===== config.mk =====
export PLATFORM = asap7
export DESIGN_NAME = bsg_upstream_ch_tx
export DESIGN_NICKNAME = d
export VERILOG_FILES = /design/src/rtl/bsg_upstream_ch_tx.sv
export SDC_FILE = /design/constraint.sdc
export NUM_CORES = 1
export LEC_CHECK = 0
export ABC_AREA = 1
export BUFFER_PORTS_ARGS = -buffer_cell BUFx2_ASAP7_75t_R
export CORE_ASPECT_RATIO = 2
export CORE_UTILIZATION = 60
export CORNER = BC
export CTS_CLUSTER_DIAMETER = 30
export DETAILED_ROUTE_END_ITERATION = 10
export GPL_ROUTABILITY_DRIVEN = 0
export PLACE_DENSITY = 0.83
export SLEW_MARGIN = 40
export SYNTH_ARGS = -nofsm -noshare
export SYNTH_HDL_FRONTEND = slang
export SYNTH_SLANG_ARGS = --single-unit

===== constraint.sdc =====
# times in ps, capacitances in fF
create_clock -name clk -period 250 [get_ports clk]
set_input_delay 0 -clock clk [delete_from_list [all_inputs] [get_ports clk]]
set_output_delay 0 -clock clk [all_outputs]
set_load 0.5 [all_outputs]

===== src/rtl/bsg_upstream_ch_tx.sv =====
// Channel link transmitter: buffers 16-bit core words and sends them as two
// 8-bit io beats (low byte first) under token/credit flow control.
module bsg_upstream_ch_tx #(
  parameter int WORD_W      = 16,
  parameter int CHAN_W      = 8,
  parameter int FIFO_DEPTH  = 4,
  parameter int CREDITS     = 16,
  parameter int TOKEN_DECIM = 4,
  localparam int CW         = $clog2(CREDITS + 1)
) (
  input  logic              clk,
  input  logic              rst,
  input  logic [WORD_W-1:0] core_data_i,
  input  logic              core_valid_i,
  output logic              core_ready_o,
  output logic [CHAN_W-1:0] io_data_o,
  output logic              io_valid_o,
  input  logic              io_token_i,
  output logic [CW-1:0]     credits_o,
  output logic              busy_o
);

  localparam int AW = $clog2(FIFO_DEPTH);

  typedef enum logic [1:0] {
    IDLE,
    SEND_LO,
    SEND_HI
  } state_e;

  state_e state_q, state_d;

  logic [WORD_W-1:0] mem_q [FIFO_DEPTH];
  logic [AW:0]       wptr_q, rptr_q, count;
  logic              full, empty, enq, launch;
  logic [WORD_W-1:0] head;

  logic [CHAN_W-1:0] hi_q, hi_d;
  logic [CHAN_W-1:0] io_data_q, io_data_d;
  logic              io_valid_q, io_valid_d;

  logic              tok_s1_q, tok_s2_q, tok_prev_q, tok_rise;
  logic [CW-1:0]     credits_q, credits_d;
  logic [CW:0]       cred_sum;

  assign count = wptr_q - rptr_q;
  assign full  = count == (AW+1)'(FIFO_DEPTH);
  assign empty = wptr_q == rptr_q;
  assign enq   = core_valid_i & ~full;
  assign head  = mem_q[rptr_q[AW-1:0]];

  always_ff @(posedge clk) begin
    if (enq) mem_q[wptr_q[AW-1:0]] <= core_data_i;
  end

  assign tok_rise = tok_s2_q & ~tok_prev_q;

  // Launch uses the pre-token credit count; the sum is one bit wider so
  // the clamp can see an overflow attempt.
  always_comb begin
    cred_sum = {1'b0, credits_q} - (CW+1)'(launch);
    if (tok_rise) cred_sum = cred_sum + (CW+1)'(TOKEN_DECIM);
    if (cred_sum > (CW+1)'(CREDITS)) credits_d = CW'(CREDITS);
    else                             credits_d = cred_sum[CW-1:0];
  end

  always_comb begin
    state_d    = state_q;
    hi_d       = hi_q;
    io_data_d  = io_data_q;
    io_valid_d = 1'b0;
    launch     = 1'b0;
    unique case (state_q)
      IDLE, SEND_HI: begin
        if (!empty && credits_q != '0) begin
          launch     = 1'b1;
          hi_d       = head[WORD_W-1:CHAN_W];
          io_data_d  = head[CHAN_W-1:0];
          io_valid_d = 1'b1;
          state_d    = SEND_LO;
        end else begin
          state_d    = IDLE;
        end
      end
      SEND_LO: begin
        io_data_d  = hi_q;
        io_valid_d = 1'b1;
        state_d    = SEND_HI;
      end
      default: state_d = IDLE;
    endcase
  end

  always_ff @(posedge clk) begin
    if (rst) begin
      state_q    <= IDLE;
      wptr_q     <= '0;
      rptr_q     <= '0;
      hi_q       <= '0;
      io_data_q  <= '0;
      io_valid_q <= 1'b0;
      tok_s1_q   <= 1'b0;
      tok_s2_q   <= 1'b0;
      tok_prev_q <= 1'b0;
      credits_q  <= CW'(CREDITS);
    end else begin
      state_q    <= state_d;
      hi_q       <= hi_d;
      io_data_q  <= io_data_d;
      io_valid_q <= io_valid_d;
      tok_s1_q   <= io_token_i;
      tok_s2_q   <= tok_s1_q;
      tok_prev_q <= tok_s2_q;
      credits_q  <= credits_d;
      if (enq)    wptr_q <= wptr_q + 1'b1;
      if (launch) rptr_q <= rptr_q + 1'b1;
    end
  end

  assign core_ready_o = ~full;
  assign io_data_o    = io_data_q;
  assign io_valid_o   = io_valid_q;
  assign credits_o    = credits_q;
  assign busy_o       = ~empty | (state_q != IDLE);

endmodule


**Yosys cells after proc, flatten, opt, wreduce, memory -nomap -nowiden**

Memories as Yosys holds them, arrays and structs flattened. A register that Yosys moved wholly into a read port is not among the register bits.
Cells that the tools add are included.

- Register bits after elaboration: 33
- Bits in writable memories: 64
- Bits of input ports: 20
- Word-level logic and storage cells: 50
- Memories: 1

Memories:

| name | depth | width | read ports | clocked after Yosys merged registers in | write ports | line | RTL |
|---|---|---|---|---|---|---|---|
| mem_q | 4 | 16 | 1 | 1 | 1 | 33 | `logic [WORD_W-1:0] mem_q [FIFO_DEPTH];` |

- $add $sub $neg: 5
- Order comparisons: 1
- Eq/ne operators: 5
- Mux-type cells: 12
- Bitwise gates (word level): 6
- Reduce and logical (&&, ||, !) cells: 10

Operators with widths:

| cell | number |
|---|---|
| one-hot mux 8 bit (2 select lines) | 1 |
| two-way mux 8 bit | 1 |
| adder 3 x 1 -> 3 bit (second input constant) | 2 |
| adder 6 x 3 -> 6 bit (second input constant) | 1 |
| > comparator 6 x 5 -> 1 bit (second input constant) | 1 |
| two-way mux 6 bit | 1 |
| subtractor 5 x 1 -> 6 bit | 1 |
| two-way mux 1 bit | 5 |
| nonzero test 5 bit | 1 |
| two-way mux 2 bit | 2 |
| one-hot mux 2 bit (2 select lines) | 1 |
| AND reduction 2 bit | 2 |
| nonzero test 2 bit | 2 |
| OR reduction 2 bit | 2 |
| == test 3 bit | 1 |
| == test 3 bit (second input constant) | 1 |
| inverter 1 bit | 3 |
| subtractor 3 bit | 1 |
| AND 1 bit | 2 |
| == test 2 x 1 -> 1 bit (second input constant) | 1 |
| == test 2 bit (second input constant) | 1 |
| zero test 2 bit | 1 |
| inequality test 2 bit (second input constant) | 1 |
| one-hot mux 1 bit (2 select lines) | 1 |
| 3 further kinds | 3 |

**Logic depth before layout (Yosys ltp)**

Gate-level depths: netlist (run 1).

- Depth in word-level cells: 10
- Depth in mapped cells: 11
- Gate-level depth less buffers: 10

**Worst setup path before layout (run 1)**

Ideal clock, no wire load.

- Path kind: reg-to-reg
- Start point: register wptr_q[0]
- End point: memory mem_q[3][10]
- Data arrival time: 207.8 ps
- Path slack: 27.2 ps
- Stages on the path, launching flop included: 11
- Buffers on the path: 1
- Cells stage by stage: DFFHQNx1 > INVx2 > NOR2x1 > INVx1 > MAJx2 > AO21x2 > NAND2x2 > NOR2x2 > NAND2x2 > BUFx4f > OA21x2

- Word-level cells in the longest chain between the ends: 6

Ends and longest elaborated chain:

| element | line | RTL |
|---|---|---|
| start, declared | 34 | `logic [AW:0] wptr_q, rptr_q, count;` |
| start signal, assigned | 115 | `if (enq) wptr_q <= wptr_q + 1'b1;` |
| subtractor 3 bit | 46 | `assign count = wptr_q - rptr_q;` |
| == test 3 bit | 47 | `assign full = count == (AW+1)'(FIFO_DEPTH);` |
| inverter 1 bit | n/a |  |
| via core_ready_o | 15 | `output logic core_ready_o,` |
| AND 1 bit | 49 | `assign enq = core_valid_i & ~full;` |
| two-way mux 1 bit | 53 | `if (enq) mem_q[wptr_q[AW-1:0]] <= core_data_i;` |
| two-way mux 1 bit (implied by the code) | 53 |  |
| end, declared | 33 |  |

The timed path passes the listed nets, and every way through them passes these cells.

**Worst setup path in the final report (run 1)**

- Start point: register wptr_q[0]
- End point: memory mem_q[3][8]

- Word-level cells in the longest chain between the ends: 6

Ends and longest elaborated chain:

| element | line |
|---|---|
| subtractor 3 bit | 46 |
| == test 3 bit | 47 |
| inverter 1 bit | 49 |
| AND 1 bit | 49 |
| two-way mux 1 bit | 53 |
| two-way mux 1 bit (implied by the code) | 53 |

Several ways; a longest one is shown, not always the timed one.

==> metrics.md, run 1 <==
| Metric | Value |
|---|---|
| Outcome | complete, no violations |
| Fin crit period | approximately 240 ps |
| Yosys top cell area share | 43.5% |
| Gr usage total | 9.56% |
| Grt peak-use layer | M3 |
| Worst skew pair latency | 50 ps |
| Max_cap viols | 0 |
| Antenna diode count | 0 |
| Max_slew headroom | between 60% and 70% |
| DR vias | about 4500 |
| Detailed Routing Iterations Pass 1 | 4 |
| Crit end category | flop |
| Placed cell areas | just over 70 um2 |
| Crit path required time | roughly 290 ps |
| Critical Path Start Type | flop |
| Post-Syn Nets | 512 |
| Count leader, synth | DFFHQNx1 |
| Synth Warn # | 1 |
| Register area | 28.9 um2 |
| Cell Rows | 54 |
| Hold path depth | 5 |
| CTS Root Cell | BUFx4 |
| Layout Area Growth over Synthesis | 21.1% |
| Vias per cell | roughly 6.2 |
| Count of unique library cells instantiated by Yosys | 30 |
| Internal | about 2100 uW |
| Net count, final | between 600 and 700 |
| Largest net degree at the start of global routing | 32 |
| M2 Track Usage GR | 17.2% |
| Clock transition at path regs | 23 ps |
| Die W | around 9.4 um |
| Final hold vios | 0 |
| Max incr delay on CP | about 54 ps |
| Hpwl dp | between 800 and 900 um |
| Routing usage on M3 | between 20% and 30% |
| Critical path arrival | 285 ps |
| Remaining DRCs | 0 |
| Worst Max-Slew Pin Slew | 119 ps |
| P_leak | between 0.05 and 0.06 uW |
| Core ar. | around 110 um2 |
| DRT antenna net count | 0 |
| Layout cell share with drive strength beyond 1 | between 40 and 50% |
| Post-Syn Area | roughly 66 um2 |
| Power share of the combinational group | about half |
| Worst path buffer plus inverter count | 5 |
| PD cells | approximately 41000 nW/um2 |
| CTS tree | done |
| Initial core utilization | 61.5% |
| Seq pwr share | a little under two fifths |
| Post-synth top cells | DFFHQNx1 (99), NAND2x1 (93), OA21x2 (85) |
| Dominant synthesized flop cell | DFFHQNx1 |
| R2r worst-path depth | 13 |
| I/O pin count | 36 |
| Total grt overflow | 0 |
| Crit path max-delay family | buffers and inverters |
| Filler Cells Inserted | 562 |
| Ys async rst share | 0% |
| Area of the multi-input gates | 33.2 um2 |
| PortBufs | 35 |
| Sw frac | a little over a third |
| Critical setup path kind | flop to flop |
| First-pass GRT wire length | slightly below 2000 um |
| Die Height | 16.9 um |
| Synth top area cells | DFFHQNx1 (44%), OA21x2 (13%), NAND2x1 (12%), AO21x1 (5.3%), AOI21x1 (4.0%) |
| Final worst-path cycle share | ~97% |
| Net Switching | around 1200 uW |
| Clock Sinks | approximately 100 |
| Initial DRC Count | about 140 |
| Clock power share | between 10% and 20% |
| CP cell instances | INVx2 > NOR2x1 > INVx1 > MAJx2 > AO21x2 > NAND2x2 > BUFx6f > NOR2x2 > NAND2x2 > BUFx6f > NAND2x1 > OA21x2 > BUFx2 |
| Post-DR wirelength/cell | 1.64 um |
| Vias in the first global route | between 4000 and 5000 |
| Slowest CP cell | DFFHQNx2 |
| Cells after Synth | 492 |
| Total Wirelength | around 1200 um |
| Max frequency | between 4000 and 5000 MHz |
| Syn avg cell area | about 0.13 um2 |
| Fin area | 80.4 um2 |
| Fin Hold WS | between 2 and 2.5 ps |
| Final setup vio count | 0 |
| CTS buffer count | 9 |
| Register area share after synthesis | 43.5% |
| Crit path max fanout | 23 |
| H-tree depth | 3 |
| Die area | between 150 and 200 um2 |
| Hold crit path type | input pin to flop |
| Clock tree buffer depth | 2 |
| Most area-hungry cell type in the Yosys netlist | DFFHQNx1 |
| Post-synthesis register bit count | 99 |
| VDD IR max | between 0.008 and 0.009 V |
| Setup Skew | just over 4 ps |
| Worst path depth | 13 |
| M4 Resource Use GR | around 1.9% |
| Pins over their slew limit | 0 |
## worst paths after layout
check	from	end	slack [ps]
min reg2reg	tok_s2_q$_SDFF_PP0_	tok_prev_q$_SDFF_PP0_	40
min	core_data_i[11]	mem_q[1][11]$_DFFE_PP_	2
max reg2reg	wptr_q[0]$_SDFFE_PP0P_	mem_q[3][8]$_DFFE_PP_	8
max	wptr_q[0]$_SDFFE_PP0P_	mem_q[3][8]$_DFFE_PP_	8
## layer usage
metal  vias up  wire [um]
M1        1873          -
M3         156        706
M2        2456        401
M5           0         24
M4          25         59
M7           -          0
M6           0          0
## cells in the final DEF (no fill, tap or decap), types with 2 or more instances in the layout
master / Yosys / final
AND2x2: 13 / 13
AND3x1: 6 / 6
AO21x1: 40 / 40
AO32x1: 16 / 16
AOI211x1: 3 / 3
AOI21x1: 23 / 23
BUFx2: 18 / 112
BUFx3: 6 / 20
BUFx4: 0 / 9
BUFx6f: 5 / 7
DFFHQNx1: 99 / 95
DFFHQNx2: 0 / 4
INVx1: 37 / 37
INVx2: 3 / 3
INVx5: 0 / 3
NAND2x1: 93 / 90
NAND2x2: 5 / 8
NAND3x2: 2 / 2
NOR2x1: 11 / 11
NOR2x2: 4 / 4
OA211x2: 2 / 2
OA21x2: 85 / 85
OAI21x1: 4 / 4
OR3x1: 2 / 2
XNOR2x2: 3 / 3
XOR2x2: 5 / 5
## repair_timing
action	4_1_cts	5_1_grt
endpoints found under the setup margin	0	8
hold buffers	75	2
resized for setup	0	9
setup buffers	0	9
endpoints found under the hold margin	76	2
## final cells by class
cell class / count / share of cell area [%]
well taps: 108 / 3.92
clock buffers: 10 / 1.69
inverters: 40 / 2.23
multi-input cells: 323 / 41.3
flip-flops and latches: 99 / 36.0
repair buffers: 140 / 13.9
clock inverters: 6 / 1.02
## through the flow
| step | util (%) | TNS, ps | instances | setup slack (ps) | power (uW) |
|---|---|---|---|---|---|
| 2_1_floorplan | - | 0 | 492 | 27.2 | 2600 |
| 3_3_place_gp | 66.2 | 0 | 624 | 13.7 | 2780 |
| 3_5_place_dp | 66.2 | 0 | 624 | 8.60 | 2800 |
| 4_1_cts | 73.3 | 0 | 715 | 4.83 | 3240 |
| 5_1_grt | 74.5 | -0.360 | 726 | -0.360 | 3400 |
| 6_report | 74.5 | 0 | 726 | 7.71 | 3300 |
## flip-flops by register name, indices dropped and copies added, names as in the netlist, 2 cells and up, named ones only
signal     cells
credits_o      5
hi_q           8
io_data_o      8
mem_q         64
rptr_q         3
state_q        2
wptr_q         3
## power groups by stage
stage	sequential, uW	combinational (uW)	clock, uW
2_1_floorplan	1260	1350	0
3_3_place_gp	1270	1510	0
3_5_place_dp	1270	1530	0
4_1_cts	1250	1610	393
5_1_grt	1260	1730	406
6_report	1250	1660	389
## cell families after synthesis
kind of cell	Yosys count	synth area share, %
AOI/OAI and AO/OA	174	27.2
xor gates and xnor gates	8	1.93
adders and majority gates	1	0.198
buffers and inverters	70	6.75
DFF	99	43.5
and+or+nand+nor	140	20.4
## worst min-delay path, delay by kind of cell
kind | cells | cell delay [ps]
buffers and inverters | 4 | 49
AOI/OAI and AO/OA | 1 | 16
(Power assumes the default switching activity.)
==> run 2, diff against run 1 <==
--- a/config.mk
+++ b/config.mk
@@ -8,6 +8,7 @@
 export ABC_AREA = 1
 export BUFFER_PORTS_ARGS = -buffer_cell BUFx2_ASAP7_75t_R
 export CORE_ASPECT_RATIO = 2
+export CORE_MARGIN = 2.5
 export CORE_UTILIZATION = 60
 export CORNER = BC
 export CTS_CLUSTER_DIAMETER = 30
==> run 2 against run 1 <==
  * Final cell count down 2.2%
  * Highest routed layer unchanged
  * Critical path type unchanged
  * Fmax up 0.70%
  * Sequential power about the same
==> metrics.md, run 2 (synthesized netlist as in run 1, its figures left out) <==
| Metric | Value |
|---|---|
| Vias per cell | 6.29 (+1.2%) |
| Register area | 28.9 um2 (-0.10%) |
| Fin crit period | 241 ps (-1.67 ps) |
| H-tree depth | 3 (unchanged) |
| Hold Startpoint | core_data_i[11] |
| Worst Max-Slew Pin Slew | 114 ps (-4.36 ps) |
| Critical setup path kind | flop to flop |
| P_leak | 0.0491 uW (-2.5%) |
| Gr usage total | 6.25% (-3.3 points) |
| Crit path max-delay family | flip-flops |
| Clock tree buffer depth | 2 (unchanged) |
| Worst path buffer plus inverter count | 3 (-2) |
| Setup slack, reg-to-reg | 9 ps (+2 ps) |
| Pins over their slew limit | 0 (unchanged) |
| Most frequent cells in the layout | BUFx2 (102), DFFHQNx1 (97), NAND2x1 (93) |
| Cell mode on critical path | NOR2x2 |
| Final worst-path cycle share | 96.2% (-0.67 points) |
| Cell Rows | 54 (unchanged) |
| Area of the multi-input gates | 33.0 um2 (-0.53%) |
| PortBufs | 35 (unchanged) |
| Hpwl dp | 888 um (+6.2%) |
| I/O pin count | 36 (unchanged) |
| Max incr delay on CP | 56 ps (+2 ps) |
| Remaining DRCs | 0 (unchanged) |
| Total grt overflow | 0 (unchanged) |
| Crit path max fanout | 31 (+35%) |
| Worst path depth | 10 (-3) |
| Worst skew pair latency | 50 ps (about the same) |
| Worst r2r src | rptr_q[0]$_SDFFE_PP0P_ |
| Max_slew headroom | 64.2% (+1.4 points) |
| Detailed Routing Iterations Pass 1 | 3 (-1) |
| Outcome | complete, no violations |
| Die Height | 19.9 um (+18%) |
| Layout Area Growth over Synthesis | 18.7% |
| Fin area | 78.8 um2 (-2.0%) |
| Clock Sinks | 99 (unchanged) |
| CP cell instances | XOR2x2 > NOR2x2 > INVx1 > AO21x2 > NAND2x2 > NOR2x2 > NAND2x1 > BUFx6f > OA21x2 > BUFx2 |
| CTS Root Cell | BUFx4 |
| Initial core utilization | 62.0% (+0.45 points) |
| Die area | 247 um2 (+55%) |
| Post-DR wirelength/cell | 1.73 um (+5.3%) |
| Hold path depth | 5 (unchanged) |
| Initial DRC Count | 106 (-21%) |
| Max_cap viols | 0 (unchanged) |
| End of the worst register-to-register path | mem_q[0][7]$_DFFE_PP_ |
| Total Wirelength | 1230 um (+3.0%) |
| Antenna diode count | 0 (unchanged) |
| Critical Path Start Type | flop |
| Setup TNS | 0 ps (unchanged) |
| First-pass GRT wire length | 1990 um (+1.1%) |
| Final setup margin | 9.39 ps (+1.67 ps) |
| Largest net degree at the start of global routing | 32 (unchanged) |
| R2r worst-path depth | 10 (-3) |
| RSZ-0062 raised after global routing | no |
| Placed cell areas | 71.5 um2 (+0.16%) |
| Hold crit path type | input pin to flop |
| Flip-flop count of the largest register after layout | 64 (unchanged) |
| Fin Hold WS | 2.43 ps (+0.229 ps) |
| Critical path arrival | 283 ps (-3 ps) |
| CTS tree | done |
| Pwr Total | 3250 uW (-1.4%) |
| Final setup vio count | 0 (unchanged) |
| Clock transition at path regs | 22 ps (about the same) |
| Final hold vios | 0 (unchanged) |
| Net count, final | 617 (-2.5%) |
| DP Worst Slack | 10.2 ps (+1.60 ps) |
| Setup Skew | 3.75 ps (-0.391 ps) |
| Slowest CP cell | DFFHQNx1 |
| Filler Cells Inserted | 590 (+5.0%) |
| Die W | 12.4 um (+32%) |
| DRT antenna net count | 0 (unchanged) |
| PD cells | 41300 nW/um2 (+0.57%) |
| DR vias | 4463 (-1.0%) |
| CTS buffer count | 9 (unchanged) |
| Crit path required time | 292 ps (about the same) |
| Max frequency | 4160 MHz (+0.70%) |
| Worst Hold Endpoint | mem_q[0][11]$_DFFE_PP_ |
| Vias in the first global route | 4249 (-5.4%) |
| Layout cell share with drive strength beyond 1 | 44.5% (-2.2 points) |
| Core ar. | 107 um2 (-0.73%) |
| Crit end category | flop |
| Commonest non-fill, non-tap cell in the layout | BUFx2 |
| VDD IR max | 0.00832 V (+2.1%) |
## run 2: cell types whose count changed in the layout (fill, tap and decap cells not counted), sizes merged
cell,delta
BUF,-13
CKINVDC,-1
INV,-2
## run 2: per-layer routing
metal	GRT usage, %	vias to the layer above	wire length (um)
M7	0	-	0
M6	0	0	0
M5	2.05	0	42
M4	1.89	27	77
M3	14.3	174	675
M2	11.7	2421	432
M1	-	1841	-
## run 2: report_power, final
| group | leakage, uW | internal (uW) | switching, uW |
|---|---|---|---|
| clock network | 0.00190 | 211 | 208 |
| registers | 0.0148 | 1060 | 184 |
| logic | 0.0324 | 837 | 752 |
| total | 0.0491 | 2110 | 1140 |
## run 2: worst reg2reg max path, delay by kind of cell, from the launching register on
family	cells	stage delay (ps)
AO/OA/AOI/OAI	2	57
flip-flops	1	56
AND/OR/NAND/NOR	4	51
buffers and inverters	3	38
XOR/XNOR	1	32
## run 2: layout make-up
class	instances	area share (%)
multi-input combinational	323	41.9
sequential	99	36.7
inverter	40	2.28
clock buffer	13	2.46
tap	108	4.00
clock inverter	3	0.352
timing repair buffer	124	12.3
## run 2: worst max path at each step
stage | start | to | slack, ps
CTS | wptr_q[0]$_SDFFE_PP0P_ | mem_q[3][6]$_DFFE_PP_ | 4
global route | rptr_q[0]$_SDFFE_PP0P_ | mem_q[0][7]$_DFFE_PP_ | 3
floorplan | wptr_q[0]$_SDFFE_PP0P_ | mem_q[3][10]$_DFFE_PP_ | 27
detailed placement | wptr_q[0]$_SDFFE_PP0P_ | mem_q[1][1]$_DFFE_PP_ | 10
finish | rptr_q[0]$_SDFFE_PP0P_ | mem_q[0][7]$_DFFE_PP_ | 9
global placement | wptr_q[0]$_SDFFE_PP0P_ | mem_q[3][3]$_DFFE_PP_ | 16
## run 2: through the flow
step	cells	utilization [%]
3_3_place_gp	626	66.8
3_5_place_dp	626	66.8
2_1_floorplan	492	-
4_1_cts	709	73.4
6_report	710	73.6
5_1_grt	710	73.6
## run 2: timing repair
action / 4_1_cts / 5_1_grt
setup buffers: 0 / 1
endpoints found under the setup margin: 0 / 2
endpoints found under the hold margin: 76 / 0
hold buffers: 67 / 0
resized for setup: 0 / 2
==> run 3, diff against run 2 <==
==> constraint.sdc (replaced) <==
# times in ps, capacitances in fF
create_clock -name clk -period 230 [get_ports clk]
set_input_delay 0 -clock clk [delete_from_list [all_inputs] [get_ports clk]]
set_output_delay 0 -clock clk [all_outputs]
set_load 0.5 [all_outputs]
==> run 3 against run 2 <==
  * Combinational power up 12%
  * Register-to-register slack worse by 6 ps
  * Critical path depth stayed put
  * Non-clock buffer count rose by 9
  * Clock power is 2% higher
  * Sequential share of layout area fell by 0.36 points
  * Global-route usage barely moved
  * Sequential power up 9%
  * Via count grew 1.7%
  * Hold slack better by 0.62 ps
  * Wire length up 3.8%
==> metrics.md, run 3 (synthesized netlist as in run 1, its figures left out) <==
| Metric | Value |
|---|---|
| Outcome | complete, no violations |
| Layout cell share with drive strength beyond 1 | 46.0% (+1.5 points) |
| PD cells | 44800 nW/um2 (+8.4%) |
| DR vias | 4541 (+1.7%) |
| Routing usage on M3 | 14.7% (+0.43 points) |
| Post-DR wirelength/cell | 1.77 um (+2.5%) |
| Crit end category | flop |
| Final hold vios | 0 (unchanged) |
| H-tree depth | 3 (unchanged) |
| Antenna diode count | 0 (unchanged) |
| R2r worst-path depth | 10 (unchanged) |
| Die W | 12.4 um (unchanged) |
| Most frequent cells in the layout | BUFx2 (99), DFFHQNx1 (95), NAND2x1 (91) |
| Vias per cell | 6.32 (+0.47%) |
| Clock Sinks | 99 (unchanged) |
| Grt peak-use layer | M3 |
| Core ar. | 107 um2 (unchanged) |
| Filler Cells Inserted | 519 (-12%) |
| CTS Root Cell | BUFx4 |
| Gr usage total | 6.28% (+0.033 points) |
| Setup TNS | 0 ps (unchanged) |
| Max_slew headroom | 63.8% (-0.39 points) |
| Remaining DRCs | 0 (unchanged) |
| Crit path required time | 272 ps (-21 ps) |
| Critical path arrival | 269 ps (-14 ps) |
| Die Height | 19.9 um (unchanged) |
| M2 Track Usage GR | 11.7% (-0.018 points) |
| Critical Path Start Type | flop |
| Initial DRC Count | 92 (-13%) |
| CTS buffer count | 9 (unchanged) |
| Max incr delay on CP | 52 ps (-4 ps) |
| Net count, final | 626 (+1.5%) |
| Pins over their slew limit | 0 (unchanged) |
| Die area | 247 um2 (unchanged) |
| DRT antenna net count | 0 (unchanged) |
| CTS tree | done |
| Clock transition at path regs | 22 ps (about the same) |
| Total grt overflow | 0 (unchanged) |
| Hold path depth | 5 (unchanged) |
| Hold crit path type | input pin to flop |
| Pwr Total | 3560 uW (+9.6%) |
| Detailed Routing Iterations Pass 1 | 4 (+1) |
| I/O pin count | 36 (unchanged) |
| Max_cap viols | 0 (unchanged) |
| End of the worst register-to-register path | mem_q[2][9]$_DFFE_PP_ |
| Worst Max-Slew Pin Slew | 116 ps (+1.24 ps) |
| Commonest non-fill, non-tap cell in the layout | BUFx2 |
| VDD IR max | 0.00964 V (+16%) |
| Layout Area Growth over Synthesis | 20.0% |
| P_leak | 0.0502 uW (+2.2%) |
| Fin util | 74.4% (+0.80 points) |
| Initial core utilization | 62.0% (unchanged) |
| PortBufs | 35 (unchanged) |
| Setup slack, reg-to-reg | 3 ps (-6 ps) |
| Crit path max fanout | 22 (-29%) |
| Largest net degree at the start of global routing | 32 (unchanged) |
| First-pass GRT wire length | 2020 um (+1.5%) |
| Setup Skew | 3.14 ps (-0.612 ps) |
| Fin crit period | 227 ps (-13.5 ps) |
| Cell Rows | 54 (unchanged) |
| Worst Hold Endpoint | mem_q[0][13]$_DFFE_PP_ |
| Hold Startpoint | core_data_i[13] |
| Max frequency | 4400 MHz (+6.0%) |
| Final worst-path cycle share | 98.7% (+2.5 points) |
| Total Wirelength | 1270 um (+3.8%) |
| Flip-flop count of the largest register after layout | 64 (unchanged) |
| Critical setup path kind | flop to flop |
| Hpwl dp | 904 um (+1.8%) |
| Slowest CP cell | DFFHQNx2 |
| Worst r2r src | rptr_q[0]$_SDFFE_PP0P_ |
| Vias in the first global route | 4349 (+2.4%) |
| Clock tree buffer depth | 2 (unchanged) |
| CP cell instances | XOR2x2 > NOR2x2 > INVx1 > AO21x2 > NAND2x2 > NOR2x2 > NAND2x2 > BUFx10 > OA21x2 > BUFx2 |
| M4 Resource Use GR | 1.74% (-0.15 points) |
| Worst skew pair latency | 49 ps (about the same) |
| Final setup vio count | 0 (unchanged) |
==> run 3: final cells by class <==
| class | count | area, um2 | share of cell area [%] |
|---|---|---|---|
| Clock inverter | 4 | 0.335 | 0.421 |
| Timing Repair Buffer | 133 | 10.6 | 13.3 |
| Sequential cell | 99 | 28.9 | 36.3 |
| Tap cell | 108 | 3.15 | 3.96 |
| Multi-Input combinational cell | 323 | 33.1 | 41.6 |
| Clock buffer | 12 | 1.71 | 2.14 |
| Inverter | 40 | 1.79 | 2.25 |
==> run 3: what timing repair did <==
action,in CTS,in global routing
gates resized for setup,0,7
hold buffers,64,0
setup endpoints to repair,0,5
hold endpoints to repair,76,0
setup buffers,0,5
==> run 3: how the worst max path moves through the flow <==
| stage | start | end | cells after the start |
|---|---|---|---|
| 2_1_floorplan | wptr_q[0]$_SDFFE_PP0P_ | mem_q[3][10]$_DFFE_PP_ | 10 |
| 3_3_place_gp | rptr_q[1]$_SDFFE_PP0P_ | mem_q[0][9]$_DFFE_PP_ | 10 |
| 3_5_place_dp | rptr_q[1]$_SDFFE_PP0P_ | mem_q[0][3]$_DFFE_PP_ | 10 |
| 4_1_cts | rptr_q[1]$_SDFFE_PP0P_ | mem_q[2][10]$_DFFE_PP_ | 11 |
| 5_1_grt | rptr_q[0]$_SDFFE_PP0P_ | mem_q[2][5]$_DFFE_PP_ | 11 |
| 6_report | rptr_q[0]$_SDFFE_PP0P_ | mem_q[2][9]$_DFFE_PP_ | 10 |
==> run 3: metal layers <==
layer / routed length, um / up-vias
M1: - / 1859
M2: 431 / 2504
M3: 723 / 147
M4: 79 / 31
M5: 40 / 0
M6: 0 / 0
M7: 0 / -
==> run 3: critical path, delay by kind of cell, from the launching register on <==
family,cells,cell delay [ps]
flops,1,52
compound gates,2,43
xor+xnor,1,25
simple gates,4,50
buf+inv,3,39
==> run 3: per-stage QoR <==
stage | instance area (um2) | cells | worst slack [ps] | hold WS [ps]
global placement | 72.2 | 634 | 12.0 | 14.3
global route | 79.6 | 719 | -2.59 | 1.84
finish | 79.6 | 719 | 2.93 | 3.05
floorplan | 66.3 | 492 | 7.20 | 2.15
detailed placement | 72.2 | 634 | 7.77 | 14.1
CTS | 79.0 | 714 | 2.88 | 1.77
==> run 3: where the power goes <==
part / internal (uW) / switching, uW
Clock: 202 / 227
Combinational: 944 / 840
Sequential: 1150 / 198
